### config.mk
export PLATFORM = asap7
export DESIGN_NAME = ps2_host
export DESIGN_NICKNAME = d
export VERILOG_FILES = /design/src/rtl/ps2_host.sv
export SDC_FILE = /design/constraint.sdc
export NUM_CORES = 1
export LEC_CHECK = 0
export BUFFER_PORTS_ARGS = -buffer_cell BUFx2_ASAP7_75t_R
export CELL_PAD_IN_SITES_DETAIL_PLACEMENT = 2
export CELL_PAD_IN_SITES_GLOBAL_PLACEMENT = 2
export CORE_UTILIZATION = 25
export CORNER = BC
export DETAILED_ROUTE_END_ITERATION = 10
export GPL_ROUTABILITY_DRIVEN = 0
export PLACE_DENSITY = 0.58
export SLEW_MARGIN = 10
export SYNTH_ARGS = -nofsm -noshare
export SYNTH_HDL_FRONTEND = slang
export SYNTH_SLANG_ARGS = --single-unit
### constraint.sdc
# times in ps, capacitances in fF
create_clock -name clk -period 261 [get_ports clk]
set_input_delay 52.2 -clock clk [delete_from_list [all_inputs] [get_ports clk]]
set_output_delay 52.2 -clock clk [all_outputs]
set_load 0.5 [all_outputs]
### src/rtl/ps2_host.sv
// PS/2 host controller: synchronises and glitch-filters the pad inputs,
// receives 11-bit device frames with framing/parity checks, and sends
// command bytes using the inhibit / request-to-send sequence. Both lines
// are open-drain: an *_oe of 1 pulls the line low, 0 releases it.
//
// Transmit handshake: tx_valid/tx_ready. A byte is accepted on the rising
// clk edge where both are high. tx_ready never looks at tx_valid. The
// requester must hold tx_data stable while tx_valid is high. Once a
// transaction is in flight, tx_valid is ignored until busy drops.
module ps2_host #(
  parameter int FILTER_LEN     = 8,
  parameter int INHIBIT_CYCLES = 1600,
  parameter int TIMEOUT_CYCLES = 32000,
  parameter int TIMER_WIDTH    = 16
) (
  input  logic       clk,
  input  logic       reset,
  input  logic       ps2_clk_in,
  input  logic       ps2_data_in,
  output logic       ps2_clk_oe,
  output logic       ps2_data_oe,
  output logic [7:0] rx_data,
  output logic       rx_valid,
  output logic       rx_error,
  input  logic [7:0] tx_data,
  input  logic       tx_valid,
  output logic       tx_ready,
  output logic       tx_done,
  output logic       tx_error,
  output logic       busy
);

  typedef enum logic [2:0] {
    S_IDLE       = 3'd0,
    S_RX         = 3'd1,
    S_RX_WAIT    = 3'd2,
    S_TX_INHIBIT = 3'd3,
    S_TX_REQ     = 3'd4,
    S_TX_DATA    = 3'd5,
    S_TX_ACK     = 3'd6,
    S_TX_END     = 3'd7
  } state_t;

  localparam logic [TIMER_WIDTH-1:0] INHIBIT_LOAD = TIMER_WIDTH'(INHIBIT_CYCLES - 1);
  localparam logic [TIMER_WIDTH-1:0] TIMEOUT_LOAD = TIMER_WIDTH'(TIMEOUT_CYCLES - 1);
  localparam logic [TIMER_WIDTH-1:0] TIMER_ONE    = TIMER_WIDTH'(1);

  // Input path
  logic [1:0]            clk_sync_q;
  logic [1:0]            data_sync_q;
  logic [FILTER_LEN-1:0] filt_q;
  logic                  fclk_q;
  logic                  fclk_d;
  logic                  data_s;
  logic                  fall;

  // Control and datapath
  state_t                 state_q, state_d;
  logic [TIMER_WIDTH-1:0] timer_q, timer_d;
  logic [3:0]             bit_cnt_q, bit_cnt_d;
  logic [9:0]             rx_sh_q, rx_sh_d;
  logic [10:0]            rx_frame;
  logic                   rx_frame_ok;
  logic [9:0]             tx_frame_q, tx_frame_d;
  logic                   ack_q, ack_d;
  logic [7:0]             rx_data_q, rx_data_d;
  logic                   clk_oe_q, clk_oe_d;
  logic                   data_oe_q, data_oe_d;
  logic                   rx_valid_q, rx_valid_d;
  logic                   rx_error_q, rx_error_d;
  logic                   tx_done_q, tx_done_d;
  logic                   tx_error_q, tx_error_d;
  logic                   timer_zero;
  logic                   accept;

  // Two-flop synchronisers and clock filter history; idle lines read high
  always_ff @(posedge clk) begin
    if (reset) begin
      clk_sync_q  <= 2'b11;
      data_sync_q <= 2'b11;
      filt_q      <= '1;
      fclk_q      <= 1'b1;
    end else begin
      clk_sync_q  <= {clk_sync_q[0], ps2_clk_in};
      data_sync_q <= {data_sync_q[0], ps2_data_in};
      filt_q      <= {filt_q[FILTER_LEN-2:0], clk_sync_q[1]};
      fclk_q      <= fclk_d;
    end
  end

  // Filtered clock only moves when the whole sample window agrees
  always_comb begin
    fclk_d = fclk_q;
    if (filt_q == '0) begin
      fclk_d = 1'b0;
    end else if (filt_q == '1) begin
      fclk_d = 1'b1;
    end
  end

  assign data_s     = data_sync_q[1];
  assign fall       = fclk_q & ~fclk_d;
  assign timer_zero = (timer_q == '0);
  // Gating with reset keeps every output low while reset is held
  assign tx_ready   = ~reset && (state_q == S_IDLE) && fclk_q && ~fall;
  assign accept     = tx_valid && tx_ready;
  assign busy       = (state_q != S_IDLE);

  // Frame as it stands including the bit sampled at this fall:
  // [0] start, [8:1] data LSB first, [9] parity, [10] stop
  assign rx_frame    = {data_s, rx_sh_q};
  assign rx_frame_ok = ~rx_frame[0] & rx_frame[10] & (^rx_frame[9:1]);

  // State register
  always_ff @(posedge clk) begin
    if (reset) begin
      state_q <= S_IDLE;
    end else begin
      state_q <= state_d;
    end
  end

  // Next-state logic; a device fall always wins over a pending transmit
  always_comb begin
    state_d = state_q;
    case (state_q)
      S_IDLE: begin
        if (fall)        state_d = S_RX;
        else if (accept) state_d = S_TX_INHIBIT;
      end
      S_RX: begin
        if (fall && bit_cnt_q == 4'd10) state_d = S_RX_WAIT;
        else if (!fall && timer_zero)   state_d = S_IDLE;
      end
      S_RX_WAIT: begin
        if (fclk_q) state_d = S_IDLE;
      end
      S_TX_INHIBIT: begin
        if (timer_zero) state_d = S_TX_REQ;
      end
      S_TX_REQ: begin
        state_d = S_TX_DATA;
      end
      S_TX_DATA: begin
        if (fall && bit_cnt_q == 4'd9) state_d = S_TX_ACK;
        else if (!fall && timer_zero)  state_d = S_IDLE;
      end
      S_TX_ACK: begin
        if (fall)            state_d = S_TX_END;
        else if (timer_zero) state_d = S_IDLE;
      end
      S_TX_END: begin
        if (fclk_q && data_s) state_d = S_IDLE;
        else if (timer_zero)  state_d = S_IDLE;
      end
      default: state_d = S_IDLE;
    endcase
  end

  // Output and datapath next values; line enables and pulses are registered
  always_comb begin
    timer_d    = timer_zero ? timer_q : timer_q - TIMER_ONE;
    bit_cnt_d  = bit_cnt_q;
    rx_sh_d    = rx_sh_q;
    rx_data_d  = rx_data_q;
    tx_frame_d = tx_frame_q;
    ack_d      = ack_q;
    clk_oe_d   = 1'b0;
    data_oe_d  = data_oe_q;
    rx_valid_d = 1'b0;
    rx_error_d = 1'b0;
    tx_done_d  = 1'b0;
    tx_error_d = 1'b0;
    case (state_q)
      S_IDLE: begin
        data_oe_d = 1'b0;
        if (fall) begin
          timer_d   = TIMEOUT_LOAD;
          bit_cnt_d = 4'd1;
          rx_sh_d   = rx_frame[10:1];
        end else if (accept) begin
          tx_frame_d = {1'b1, ~^tx_data, tx_data};
          timer_d    = INHIBIT_LOAD;
          clk_oe_d   = 1'b1;
          data_oe_d  = (INHIBIT_CYCLES == 1);
        end
      end
      S_RX: begin
        if (fall) begin
          timer_d   = TIMEOUT_LOAD;
          bit_cnt_d = bit_cnt_q + 4'd1;
          rx_sh_d   = rx_frame[10:1];
          if (bit_cnt_q == 4'd10) begin
            if (rx_frame_ok) begin
              rx_data_d  = rx_frame[8:1];
              rx_valid_d = 1'b1;
            end else begin
              rx_error_d = 1'b1;
            end
          end
        end else if (timer_zero) begin
          rx_error_d = 1'b1;
        end
      end
      S_TX_INHIBIT: begin
        // Clock held low for the whole state; data joins it in the last cycle
        clk_oe_d  = ~timer_zero;
        data_oe_d = (timer_q <= TIMER_ONE);
      end
      S_TX_REQ: begin
        timer_d   = TIMEOUT_LOAD;
        bit_cnt_d = 4'd0;
        data_oe_d = 1'b1;
      end
      S_TX_DATA: begin
        if (fall) begin
          timer_d   = TIMEOUT_LOAD;
          data_oe_d = ~tx_frame_q[bit_cnt_q];
          bit_cnt_d = bit_cnt_q + 4'd1;
        end else if (timer_zero) begin
          data_oe_d  = 1'b0;
          tx_done_d  = 1'b1;
          tx_error_d = 1'b1;
        end
      end
      S_TX_ACK: begin
        if (fall) begin
          timer_d = TIMEOUT_LOAD;
          ack_d   = ~data_s;
        end else if (timer_zero) begin
          data_oe_d  = 1'b0;
          tx_done_d  = 1'b1;
          tx_error_d = 1'b1;
        end
      end
      S_TX_END: begin
        if (fclk_q && data_s) begin
          tx_done_d  = 1'b1;
          tx_error_d = ~ack_q;
        end else if (timer_zero) begin
          data_oe_d  = 1'b0;
          tx_done_d  = 1'b1;
          tx_error_d = 1'b1;
        end
      end
      default: begin
        data_oe_d = 1'b0;
      end
    endcase
  end

  // Datapath and registered outputs
  always_ff @(posedge clk) begin
    if (reset) begin
      timer_q    <= '0;
      bit_cnt_q  <= 4'd0;
      rx_sh_q    <= 10'd0;
      rx_data_q  <= 8'h00;
      tx_frame_q <= 10'd0;
      ack_q      <= 1'b0;
      clk_oe_q   <= 1'b0;
      data_oe_q  <= 1'b0;
      rx_valid_q <= 1'b0;
      rx_error_q <= 1'b0;
      tx_done_q  <= 1'b0;
      tx_error_q <= 1'b0;
    end else begin
      timer_q    <= timer_d;
      bit_cnt_q  <= bit_cnt_d;
      rx_sh_q    <= rx_sh_d;
      rx_data_q  <= rx_data_d;
      tx_frame_q <= tx_frame_d;
      ack_q      <= ack_d;
      clk_oe_q   <= clk_oe_d;
      data_oe_q  <= data_oe_d;
      rx_valid_q <= rx_valid_d;
      rx_error_q <= rx_error_d;
      tx_done_q  <= tx_done_d;
      tx_error_q <= tx_error_d;
    end
  end

  assign ps2_clk_oe  = clk_oe_q;
  assign ps2_data_oe = data_oe_q;
  assign rx_data     = rx_data_q;
  assign rx_valid    = rx_valid_q;
  assign rx_error    = rx_error_q;
  assign tx_done     = tx_done_q;
  assign tx_error    = tx_error_q;

endmodule
# [After elaboration in Yosys (flattened, before gate mapping)]
# Cells that the tools add are included.
# Widths: inputs -> output; s select.
[classes] add_sub_neg=2 n_lt_le_gt_ge=2 eq_ne=17 n_mux=41 n_bitwise=13 reduce_logical=29
[op_table] cell="$mux 16" n=4
[op_table] cell="$pmux 16 s3" n=1
[op_table] cell="$mux 3" n=10
[op_table] cell="$pmux 3 s8" n=1
[op_table] cell="$mux 1" n=17
[op_table] cell="$le 16x1->1 const B" n=1
[op_table] cell="$logic_not 16->1" n=1
[op_table] cell="$sub 16x1->16 const B" n=1
[op_table] cell="$eq 3x3->1 const B" n=4
[op_table] cell="$pmux 4 s3" n=1
[op_table] cell="$reduce_and 3->1" n=4
[op_table] cell="$ne 2x2->1 const B" n=5
[op_table] cell="$not 1->1" n=10
[op_table] cell="$reduce_xor 9->1" n=1
[op_table] cell="$eq 4x4->1 const B" n=2
[op_table] cell="$eq 8x8->1 const B" n=1
[op_table] cell="$logic_and 1x1->1" n=8
[op_table] cell="$logic_not 8->1" n=1
[op_table] cell="$mux 4" n=2
[op_table] cell="$reduce_or 2->1" n=4
[op_table] cell="$reduce_xnor 8->1" n=1
[op_table] cell="$eq 3x2->1 const B" n=2
[op_table] cell="$pmux 1 s2" n=3
[op_table] cell="$pmux 1 s6" n=1
[op_table] cell="14 further kinds" n=18
[word_totals] regBits=71 inputBits=13 out_inout_bits=16 wordCells=121

# [Depth between registers and ports, before layout]
# Gate-level depths: netlist (run 1).
[logic_depth] depth_word=11 depth_mapped=7 mapped_depth_nobuf=6

# [Worst setup path after synthesis (run 1)]
# OpenSTA, ideal clock, no wires.
[synth_path] path_type="reg-to-reg" start="register timer_q[8]" end="register tx_error_q (netlist: tx_error)" arrival_time_ps=203.4 slack_ps=42.7 stages_incl_launch_ff=8 period_less_slack_ps=218.3 path_cell_list="DFFHQNx1 > AND4x2 > AND4x2 > BUFx6f > AND2x4 > AO22x2 > AND4x2 > AND2x4"
[synth_between] elab_chain_cells=4 elab_cells_between_ends=5 classes_between="4 x mux; 1 x reduce/logical"
[synth_lines] element="from (decl)" line_no="59" rtl="logic [TIMER_WIDTH-1:0] timer_q, timer_d;"
[synth_lines] element="from (signal assigned)" line_no="268" rtl="timer_q <= timer_d;"
[synth_lines] element="$logic_not 16->1 (*)" line_no="103" rtl="assign timer_zero = (timer_q == '0);"
[synth_lines] element="$mux 1 (*)" line_no="220, 230, 240"
[synth_lines] element="$mux 1 (on tied branches)" line_no="227, 237"
[synth_lines] element="$pmux 1 s2 (*)" line_no="174" rtl="case (state_q)"
[synth_lines] element="to (signal assigned)" line_no="279" rtl="tx_error_q <= tx_error_d;"
[synth_lines] element="to (decl)" line_no="72" rtl="logic tx_error_q, tx_error_d;"
# Every way passes the cells marked *; elsewhere a longest branch is shown, timed or not.
# A chain may end at the register's enable or synchronous reset.

# [Worst setup path after layout (run 1)]
[layout_path] start="register filt_q[6]" end="output port tx_ready"
[layout_between] elab_chain_cells=7 elab_cells_between_ends=8 classes_between="1 x eq/ne; 2 x mux; 3 x bitwise; 2 x reduce/logical"
[layout_lines] element="from (decl)" line_no="51" rtl="logic [FILTER_LEN-1:0] filt_q;"
[layout_lines] element="from (signal assigned)" line_no="86" rtl="filt_q <= {filt_q[FILTER_LEN-2:0], clk_sync_q[1]};"
[layout_lines] element="$eq 8x8->1" line_no="96" rtl="end else if (filt_q == '1) begin"
[layout_lines] element="$mux 1" line_no="96"
[layout_lines] element="$mux 1 (*)" line_no="94" rtl="if (filt_q == '0) begin"
[layout_lines] element="$not 1->1 (*)" line_no="102" rtl="assign fall = fclk_q & ~fclk_d;"
[layout_lines] element="$and 1x1->1 (*)" line_no="102"
[layout_lines] element="$not 1->1 (no source line) (*)"
[layout_lines] element="$logic_and 1x1->1 (*)" line_no="105" rtl="assign tx_ready = ~reset && (state_q == S_IDLE) && fclk_q && ~fall;"
[layout_lines] element="to (decl)" line_no="27" rtl="output logic tx_ready,"
# Marked as above.

==> impl_metrics.yaml, run 1 <==
run_status:
  outcome: "complete, no violations"
worst_setup_path:
  critPathLaunchType: "flop"
  cp.arrival_ps: 194
  worstPathCellList: "AND4x1 > AND3x4 > OR2x2 > INVx1 > BUFx2"
  timing_worst_setup_path_type: "reg2out"
  critPathRequiredTime_ps: 209
  critical_path_peak_fanout: 8
  cpMaxStageDelayCell: "DFFHQNx1_ASAP7_75t_R"
  cpLargestDelayFamily: "simple AND/OR/NAND/NOR gates"
  worst_path_largest_cell_delay_ps: 46
  endpoint_kind: "primary output"
  count_of_buffering_cells_on_the_critical_path_with_inverters_included: 2
cts:
  insertion_delay_ps: 48
  level_count_of_the_clock_h_tree: 3
  cts_root_buf: "BUFx4_ASAP7_75t_R"
  clk_transition_reported_paths_ps: 19
  cts.path.max_buffers: 2
  hold_fix_buffers_at_cts: 0
  cts_inserted_buffers: 9
  tritoncts: "done"
  clock_sinks: 71
global_route:
  grt_pass1_vias: 3644
  pin_count_of_the_biggest_net_entering_global_routing: 35
  overflow: 0
  global_route_wire_length_before_repair_mm: 1.79
  grtUsageTotal_pct: 5.02
power_and_ir_drop:
  irDropWorstVdd_v: 0.00443
  static_leakage_nw: 38.6
  p_per_area_nw_per_um2: 25400
hold_path:
  worstHoldPathType: "in2reg"
yosys:
  yosys_register_bits: 71
  post_synth_fa_ha_maj_area_fraction_pct: 0.742
  postSynth.asyncResetShare_pct: 0
  synth.net_count: 411
  synthesis.area_sq_um: 53.1
  synth_comb_area_leader: "simple AND/OR/NAND/NOR gates"
  synth.avg_cell_area_sq_um: 0.133
  synth_cells: 398
  synthFlopType: "DFFHQNx1_ASAP7_75t_R"
  synth_xor_area_share_pct: 6.98
  synthDistinctLibCells: 37
  synthesis.yosys.warnings: 1
  yosys_top_cell_area_share_pct: 39.0
  sequential_element_share_of_the_synthesized_area_pct: 39.0
  synth_compound_area_share_pct: 21.7
  yosys_top_cell_by_area: "DFFHQNx1_ASAP7_75t_R"
  synth_simple_gate_area_share_pct: 24.4
  synth.top_cells.by_area: "DFFHQNx1_ASAP7_75t_R (39%), NAND2x1_ASAP7_75t_R (7.3%), OA211x2_ASAP7_75t_R (6.6%)"
cells_and_area:
  filler_cell_count: 1073
  fin_nets: 440
  finalNonFillerCells: 538
  share_of_cells_above_drive_strength_1_pct: 36.3
  n_antenna_cell: 0
  area_growth_pct: 13.5
detailed_routing:
  drtAntennaViolNets: 0
  routed_wl_mm: 1.09
  detailedRoute.firstPassIterationCount: 3
  drt_drc_violations_left: 0
  wl_per_cell_microns: 2.03
  first_iter_violations: 79
  num_vias: 3496
  vias_per_cell: 6.50
floorplan:
  die_height_microns: 16.6
  std_cell_rows: 53
  die_area_sq_um: 274
  io-pin-count: 29
  start_util_pct: 25.5
  core-area_sq_um: 208
  dieWidth_microns: 16.6
timing:
  timing.final.crit_share_pct: 94.4
  unrepaired_setup_endpoints_after_global_routing: "no"
  fmax_mhz: 4060
  hold_violations: 0
  fin_crit_ps: 246
  setup_total_negative_slack_ps: 0
  max_slew_violation_count: 0
  setup_viol: 0
  max_slew_margin_pct: 68.0
  worst_slack_ps: 14.7
  tightestPinTransition_ps: 102
  finalClockSkew_ps: 3.29
place:
  dp.final_hpwl_microns: 812
  count_of_placed_standard_cells_including_taps: 522
  port-buffer-count: 28
  place_ws_ps: 30.4
job:
  maxCapViolations: 0
==> state kept, by name (all words and copies together), names as in the netlist, 2 cells and up <==
register / flops
clk_sync_q: 2
rx_data: 8
tx_frame_q: 10
data_sync_q: 2
timer_q: 16
bit_cnt_q: 4
state_q: 3
filt_q: 8
rx_sh_q: 10
==> cell type report <==
class | count | area [sq um] | share of cell area, %
multi-input combinational | 257 | 28.7 | 47.6
sequential | 71 | 20.7 | 34.4
inverter | 49 | 2.14 | 3.56
clock buffer | 15 | 2.45 | 4.07
timing repair buffer | 39 | 3.06 | 5.08
clock inverter | 1 | 0.102 | 0.169
tap | 106 | 3.09 | 5.13
==> path summary, 6_finish.rpt <==
path | startpoint | to | slack (ps) | depth (start not counted)
worst max-delay path | filt_q[6] | tx_ready | 15 | 5
worst min-delay path | ps2_clk_in | clk_sync_q[0] | 16 | 2
worst max register to register | timer_q[8] | timer_q[7] | 25 | 6
worst min register to register | data_sync_q[0] | data_sync_q[1] | 31 | 1
==> cells in the mapped netlist, drive strengths merged (2+ instances only) <==
library cell	number
AOI21	17
DFFHQN	71
OA211	30
XOR2	6
NAND3	5
OA21	15
AO21	12
OR2	11
AOI211	9
AND3	9
AO22	2
BUF	21
OR3	13
AND2	7
NOR2	14
MAJ	3
NAND2	44
OA22	2
OAI21	5
AO221	3
XNOR2	17
AND4	24
INV	49
OR4	5
==> worst register-to-register path: cells and delay by family, from the launching register on <==
family | cells | stage delay [ps]
flip-flops | 1 | 53
XOR/XNOR | 1 | 28
AO/OA/AOI/OAI | 1 | 10
AND/OR/NAND/NOR | 4 | 134
==> kinds of logic after synthesis <==
family	after synthesis
DFF	71
xor gates and xnor gates	23
adders and majority gates	3
buffers and inverters	70
and+or+nand+nor	134
AOI/OAI and AO/OA	97
==> power breakdown <==
group          switching (W)  internal [W]  leakage [nW]  total (W)
Sequential         0.0000493      0.000501          11.2   0.000551
Clock               0.000157      0.000252          2.27   0.000410
Combinational       0.000298      0.000272          25.2   0.000570
Total               0.000505       0.00102          38.6    0.00153
==> stage by stage <==
stage               hold WS (ps)  util (%)  total power [W]  cell area (sq um)
global placement            30.8      27.7          0.00113               57.5
CTS                         13.3      28.9          0.00154               60.1
finish                      15.9      29.0          0.00153               60.2
floorplan                   30.4         -          0.00107               53.1
detailed placement          31.1      27.7          0.00114               57.5
global route                11.2      29.0          0.00158               60.2
==> routing by layer <==
layer	vias up	part of all wire (%)	wire length, microns	track usage (%)
M5	0	3.1	34	1.81
M1	1428	-	-	-
M2	1957	45	487	11.2
M3	78	49	537	10.1
M7	-	0	0	0
M4	33	3.1	34	1.42
M6	0	0	0	0
==> placed cells by master (no fill, tap or decap), types with 3 or more instances in the layout <==
cell / instances
DFFHQNx1_ASAP7_75t_R: 71
INVx1_ASAP7_75t_R: 49
NAND2x1_ASAP7_75t_R: 44
OA211x2_ASAP7_75t_R: 30
BUFx2_ASAP7_75t_R: 29
AND4x1_ASAP7_75t_R: 17
AOI21x1_ASAP7_75t_R: 17
XNOR2x2_ASAP7_75t_R: 16
OA21x2_ASAP7_75t_R: 15
NOR2x1_ASAP7_75t_R: 14
OR3x1_ASAP7_75t_R: 12
AO21x1_ASAP7_75t_R: 12
OR2x2_ASAP7_75t_R: 11
BUFx3_ASAP7_75t_R: 10
AOI211x1_ASAP7_75t_R: 9
BUFx4_ASAP7_75t_R: 9
AND3x1_ASAP7_75t_R: 8
AND4x2_ASAP7_75t_R: 7
XOR2x2_ASAP7_75t_R: 6
OR4x1_ASAP7_75t_R: 5
OAI21x1_ASAP7_75t_R: 5
AND2x2_ASAP7_75t_R: 5
NAND3x1_ASAP7_75t_R: 4
MAJx2_ASAP7_75t_R: 3
AO221x1_ASAP7_75t_R: 3
==> timing repair <==
item | 4_1_cts | 5_1_grt
resized for setup | 1 | 1
gates cloned | 0 | 0
setup buffers | 0 | 0
endpoints found under the setup margin | 1 | 1
Power figures use the tool's default switching activity.
==> run 2: changes to the inputs <==
Settings changed: ABC_AREA set to 1, CORE_MARGIN set to 3, CTS_CLUSTER_SIZE set to 25.
==> run 2 against run 1 <==
  * Via count is 8.1% higher
  * Sequential cell count stayed put
  * Routed wire length is 16% higher
  * Global-route usage is 1.5 points lower
  * Sequential share of layout area is 3.4 points lower
  * Fmax is 1.8% lower
  * First-iteration DRC count is 41% lower
  * Synthesized cell count is 20% higher
  * Critical path type unchanged
  * Critical endpoint unchanged
==> impl_metrics.yaml, run 2 <==
run_status:
  outcome: "complete, no violations"
cells_and_area:
  filler_cell_count: 1265
  finalNonFillerCells: 626
  n_antenna_cell: 0
  mostFrequentLayoutCell: "DFFHQNx1_ASAP7_75t_R"
  multi_input_logic_area_sq_um: 34.6
  area_growth_pct: 11.1
  fin_nets: 522
  finalInstanceArea_sq_um: 66.8
  top_regs: "timer_q (16), rx_sh_q (10), tx_frame_q (10)"
  max_reg_flops: 16
  share_of_cells_above_drive_strength_1_pct: 28.6
  seq_cell_area_sq_um: 20.7
  mostFrequentLayoutCells: "DFFHQNx1_ASAP7_75t_R (69), NAND2x1_ASAP7_75t_R (66), INVx1_ASAP7_75t_R (65)"
  registers.top_by_ff_count: "timer_q"
place:
  detailed_place.area_sq_um: 64.4
  count_of_placed_standard_cells_including_taps: 603
  dp.final_hpwl_microns: 983
  port-buffer-count: 28
worst_setup_path:
  worst_path_largest_cell_delay_ps: 59
  critical_path_peak_fanout: 8
  cp.arrival_ps: 199
  crit_top_cell: "AND3x1_ASAP7_75t_R"
  cpMaxStageDelayCell: "DFFHQNx1_ASAP7_75t_R"
  timing_worst_setup_path_type: "reg2out"
  worstPathCellList: "AND3x1 > AND3x1 > NAND2x2 > INVx1 > BUFx2"
  critPathRequiredTime_ps: 209
  endpoint_kind: "primary output"
  critPathLaunchType: "flop"
timing:
  max_slew_margin_pct: 58.0
  timing.final.crit_share_pct: 96.1
  fin_crit_ps: 251
  tightestPinTransition_ps: 134
  setup_viol: 0
  fmax_mhz: 3990
  hold_violations: 0
  max_slew_violation_count: 0
  finalClockSkew_ps: 3.69
yosys:
  sequential_element_share_of_the_synthesized_area_pct: 34.4
  synth.avg_cell_area_sq_um: 0.126
  synth_cells: 477
  synthFlopType: "DFFHQNx1_ASAP7_75t_R"
  yosys_top_cell_area_share_pct: 34.4
  yosys_register_bits: 71
  post_synth_most_frequent_cells: "DFFHQNx1_ASAP7_75t_R (71), NAND2x1_ASAP7_75t_R (66), INVx1_ASAP7_75t_R (65), AOI21x1_ASAP7_75t_R (44), NOR2x1_ASAP7_75t_R (32)"
  yosys.cell_count.top_type: "DFFHQNx1_ASAP7_75t_R"
  synth.top_cells.by_area: "DFFHQNx1_ASAP7_75t_R (34%), NAND2x1_ASAP7_75t_R (9.6%), AOI21x1_ASAP7_75t_R (8.5%)"
  synthesis.yosys.warnings: 1
  postSynth.asyncResetShare_pct: 0
  synthDistinctLibCells: 32
  synth.net_count: 490
  synthesis.area_sq_um: 60.2
  yosys_top_cell_by_area: "DFFHQNx1_ASAP7_75t_R"
power_and_ir_drop:
  irDropWorstVdd_v: 0.00501
  p_per_area_nw_per_um2: 20900
  static_leakage_nw: 42.8
detailed_routing:
  routed_wl_mm: 1.27
  first_iter_violations: 47
  m2_length_microns: 590
  m4_wire_len_microns: 82
  routed-wl-m3_microns: 566
  drtAntennaViolNets: 0
  wl_per_cell_microns: 2.03
  drt_drc_violations_left: 0
  detailedRoute.firstPassIterationCount: 4
  vias_per_cell: 6.04
  num_vias: 3779
floorplan:
  dieWidth_microns: 21.5
  core-area_sq_um: 234
  die_height_microns: 21.5
  start_util_pct: 25.8
  std_cell_rows: 56
  io-pin-count: 29
  die_area_sq_um: 463
cts:
  clock_sinks: 71
  cts.path.max_buffers: 2
  cts_inserted_buffers: 9
  clk_transition_reported_paths_ps: 20
  insertion_delay_ps: 49
  level_count_of_the_clock_h_tree: 3
  cts_root_buf: "BUFx4_ASAP7_75t_R"
  tritoncts: "done"
global_route:
  grt_pass1_vias: 3877
  grtUsageTotal_pct: 3.47
  overflow: 0
  pin_count_of_the_biggest_net_entering_global_routing: 38
  global_route_wire_length_before_repair_mm: 2.04
job:
  maxCapViolations: 0
hold_path:
  worstHoldPathType: "in2reg"
-- run 2: changes by cell type after synthesis, sizes merged, moves of 18 or more --
cell,previous run,this run
INV,49,70
OA211,30,10
NAND2,44,73
AOI21,17,44
AND4,24,2
NOR2,14,37
OAI21,5,23
-- run 2: final cells by class --
cell class                 count  share of cell area (%)
clock inverter                 5                   0.720
inverter                      70                    4.89
timing repair buffer          41                    4.76
clock buffer                  11                    1.90
sequential                    71                    31.0
tap                          112                    4.89
multi-input combinational    316                    51.8
-- run 2: timing repair --
action | 4_1_cts | 5_1_grt
gates resized for setup | 1 | 1
hold buffers | 0 | 0
endpoints found under the setup margin | 1 | 1
cloned | 0 | 0
setup buffers | 5 | 2
-- run 2: through the flow --
stage | TNS, ps | worst slack, ps | util (%) | hold slack (ps) | total power [W]
global placement | 0 | 30.5 | 27.6 | 30.6 | 0.00111
floorplan | 0 | 51.4 | - | 30.4 | 0.00105
CTS | 0 | 5.10 | 28.5 | 13.0 | 0.00141
global route | -0.303 | -0.303 | 28.6 | 11.5 | 0.00145
detailed placement | 0 | 33.6 | 27.6 | 31.0 | 0.00112
finish | 0 | 10.2 | 28.6 | 15.6 | 0.00140
-- run 2: worst max-delay path: cells and delay by family, from the launching register on --
kind	cells	cell delay, ps
and+or+nand+nor	3	65
buffers and inverters	2	23
DFF	1	59
-- run 2: kinds of logic after synthesis --
kind of cell	synth area share [%]
XOR/XNOR	6.93
AND/OR/NAND/NOR	27.1
AO/OA/AOI/OAI	23.5
buffers and inverters	8.00
flip-flops	34.4
-- run 2: final timing paths --
check                              startpoint             to  slack, ps  cells after the start
worst max-delay path               state_q[2]       tx_ready         10                      5
worst min-delay path               ps2_clk_in  clk_sync_q[0]         16                      2
worst max register to register      filt_q[2]     rx_data[7]         36                     11
worst min register to register  clk_sync_q[0]  clk_sync_q[1]         31                      1
-- run 2: power breakdown --
part	leakage (nW)	switching [W]	internal [W]	total, W
clock	1.38	0.000170	0.000131	0.000302
sequential	11.2	0.0000571	0.000495	0.000552
combinational	30.2	0.000309	0.000232	0.000541
total	42.8	0.000536	0.000859	0.00140
-- run 2: routing by layer --
layer  vias to the layer above  global-route usage [%]  part of all wire (%)
M3                          81                    6.25                    45
M7                           -                       0                     0
M6                           0                       0                     0
M1                        1600                       -                     -
M4                          22                    1.66                   6.5
M2                        2076                    8.12                    46
M5                           0                   0.961                   2.3
==> run 3: changes to the inputs <==
Settings changed: CORE_MARGIN 3 to 1.2.
==> run 3 against run 2 <==
  * First-iteration DRC count down 8.5%
  * Critical path depth up 3
  * Worst hold slack better by 0.24 ps
  * Sequential cell count unchanged
  * Clock skew down 0.21 ps
  * Combinational power about the same
  * Via count up 0.45%
  * Utilization about the same
==> impl_metrics.yaml, run 3 (same netlist as run 2, synthesis figures left out) <==
run_status:
  outcome: "complete, no violations"
cells_and_area:
  share_of_cells_above_drive_strength_1_pct: 28.5
  area_growth_pct: 11.3
  max_reg_flops: 16
  finalNonFillerCells: 625
  registers.top_by_ff_count: "timer_q"
  n_antenna_cell: 0
  mostFrequentLayoutCell: "DFFHQNx1_ASAP7_75t_R"
  multi_input_logic_area_sq_um: 34.6
  mostFrequentLayoutCells: "DFFHQNx1_ASAP7_75t_R (69), NAND2x1_ASAP7_75t_R (66), INVx1_ASAP7_75t_R (65)"
  fin_nets: 521
  seq_cell_area_sq_um: 20.7
  filler_cell_count: 1263
  top_regs: "timer_q (16), rx_sh_q (10), tx_frame_q (10)"
power_and_ir_drop:
  irDropWorstVdd_v: 0.00528
  totalPowerFinal_w: 0.00142
  intPower_w: 0.000895
  power.switching_w: 0.000527
  static_leakage_nw: 43.0
  p_seq_share_pct: 38.9
  netSwitchingFraction_pct: 37.1
  p_per_area_nw_per_um2: 21200
  comb_power_share_pct: 38.2
  clock_power_share_pct: 22.9
timing:
  fmax_mhz: 4010
  timing.final.crit_share_pct: 95.6
  fin_crit_ps: 249
  finalClockSkew_ps: 3.48
  hold_violations: 0
  max_slew_violation_count: 0
  setup_viol: 0
  max_slew_margin_pct: 62.3
  tightestPinTransition_ps: 121
  worst_slack_ps: 11.6
place:
  count_of_placed_standard_cells_including_taps: 604
  place_ws_ps: 29.9
  dp.final_hpwl_microns: 937
  port-buffer-count: 28
global_route:
  grt_pass1_vias: 3935
  pin_count_of_the_biggest_net_entering_global_routing: 38
  overflow: 0
  global_route_wire_length_before_repair_mm: 2.01
  grtUsageTotal_pct: 4.92
worst_setup_path:
  r2r-start: "filt_q[1]"
  critPathLaunchType: "flop"
  worst_r2r_endpoint: "rx_data[0]"
  timing_worst_setup_path_type: "reg2out"
  critPathLaunch: "filt_q[1]"
  critPathRequiredTime_ps: 209
  critical_path_peak_fanout: 4
  worst-r2r-cell-count: 11
  endpoint_kind: "primary output"
  cp.arrival_ps: 197
  regToRegSetupSlack_ps: 32
detailed_routing:
  routed_wl_mm: 1.23
  num_vias: 3796
  drtAntennaViolNets: 0
  m4_wire_len_microns: 42
  first_iter_violations: 43
  m2_length_microns: 562
  routed-wl-m3_microns: 598
  wl_per_cell_microns: 1.97
  drt_drc_violations_left: 0
  vias_per_cell: 6.07
  detailedRoute.firstPassIterationCount: 2
cts:
  level_count_of_the_clock_h_tree: 3
  cts_inserted_buffers: 9
  clk_transition_reported_paths_ps: 18
  clock_sinks: 71
  insertion_delay_ps: 48
  cts_root_buf: "BUFx4_ASAP7_75t_R"
  tritoncts: "done"
  cts.path.max_buffers: 2
  hold_fix_buffers_at_cts: 0
hold_path:
  hold_start: "ps2_data_in"
  worstHoldPathType: "in2reg"
  hold_depth: 2
  whs_endpoint: "data_sync_q[0]"
floorplan:
  dieWidth_microns: 17.9
  core-area_sq_um: 234
  die_area_sq_um: 321
  std_cell_rows: 56
  start_util_pct: 25.8
  die_height_microns: 17.9
  io-pin-count: 29
job:
  maxCapViolations: 0
[run 3: cell types whose count changed in the layout (fill, tap and decap cells not counted)]
cell | previous run | this run
BUFx12_ASAP7_75t_R | 1 | 0
BUFx24_ASAP7_75t_R | 0 | 1
BUFx3_ASAP7_75t_R | 13 | 12
BUFx4f_ASAP7_75t_R | 1 | 3
INVx6_ASAP7_75t_R | 2 | 0
[run 3: final cells by class]
type | instances | share of cell area [%]
Multi-Input combinational cell | 316 | 51.7
Timing Repair Buffer | 40 | 4.62
Tap cell | 112 | 4.88
Clock inverter | 3 | 0.370
Inverter | 70 | 4.88
Sequential cell | 71 | 31.0
Clock buffer | 13 | 2.55
[run 3: worst max path at each step]
stage,endpoint,cells after the start,slack [ps]
3_3_place_gp,state_q[2],10,30
2_1_floorplan,tx_frame_q[7],11,51
6_report,tx_ready,8,12
3_5_place_dp,state_q[2],10,30
4_1_cts,tx_ready,5,2
5_1_grt,tx_ready,8,-0.5
[run 3: critical path, cell delays in order (launching register included)]
cell	delay, ps
DFFHQNx1_ASAP7_75t_R	45
NAND2x1_ASAP7_75t_R	15
NOR2x1_ASAP7_75t_R	13
NAND2x2_ASAP7_75t_R	16
NOR2x2_ASAP7_75t_R	12
INVx3_ASAP7_75t_R	12
NAND2x2_ASAP7_75t_R	11
INVx1_ASAP7_75t_R	9
BUFx2_ASAP7_75t_R	14
[run 3: metrics by stage]
step | util, % | hold slack [ps] | setup TNS [ps] | instance area [sq um]
5_1_grt | 28.7 | 11.0 | -0.489 | 67.0
3_5_place_dp | 27.6 | 30.9 | 0 | 64.5
4_1_cts | 28.5 | 13.9 | 0 | 66.7
3_3_place_gp | 27.6 | 30.6 | 0 | 64.5
2_1_floorplan | - | 30.4 | 0 | 60.2
6_report | 28.7 | 15.8 | 0 | 67.0
[run 3: power by group through the flow]
stage	logic, W	clock network [W]	registers [W]
finish	0.000544	0.000325	0.000553
global route	0.000576	0.000348	0.000557
CTS	0.000552	0.000336	0.000552
detailed placement	0.000551	0	0.000568
global placement	0.000545	0	0.000568
floorplan	0.000504	0	0.000545
[run 3: repair_timing]
item                                    4_1_cts  5_1_grt
endpoints found under the setup margin        1        1
setup buffers                                 2        3
gates resized for setup                       0        2
gates cloned                                  0        0
[run 3: per-layer routing]
layer	global-route usage [%]	share of wire, %
M2	11.0	46
M3	9.99	49
M4	1.46	3.4
M5	1.41	2.2
M6	0	0
M7	0	0
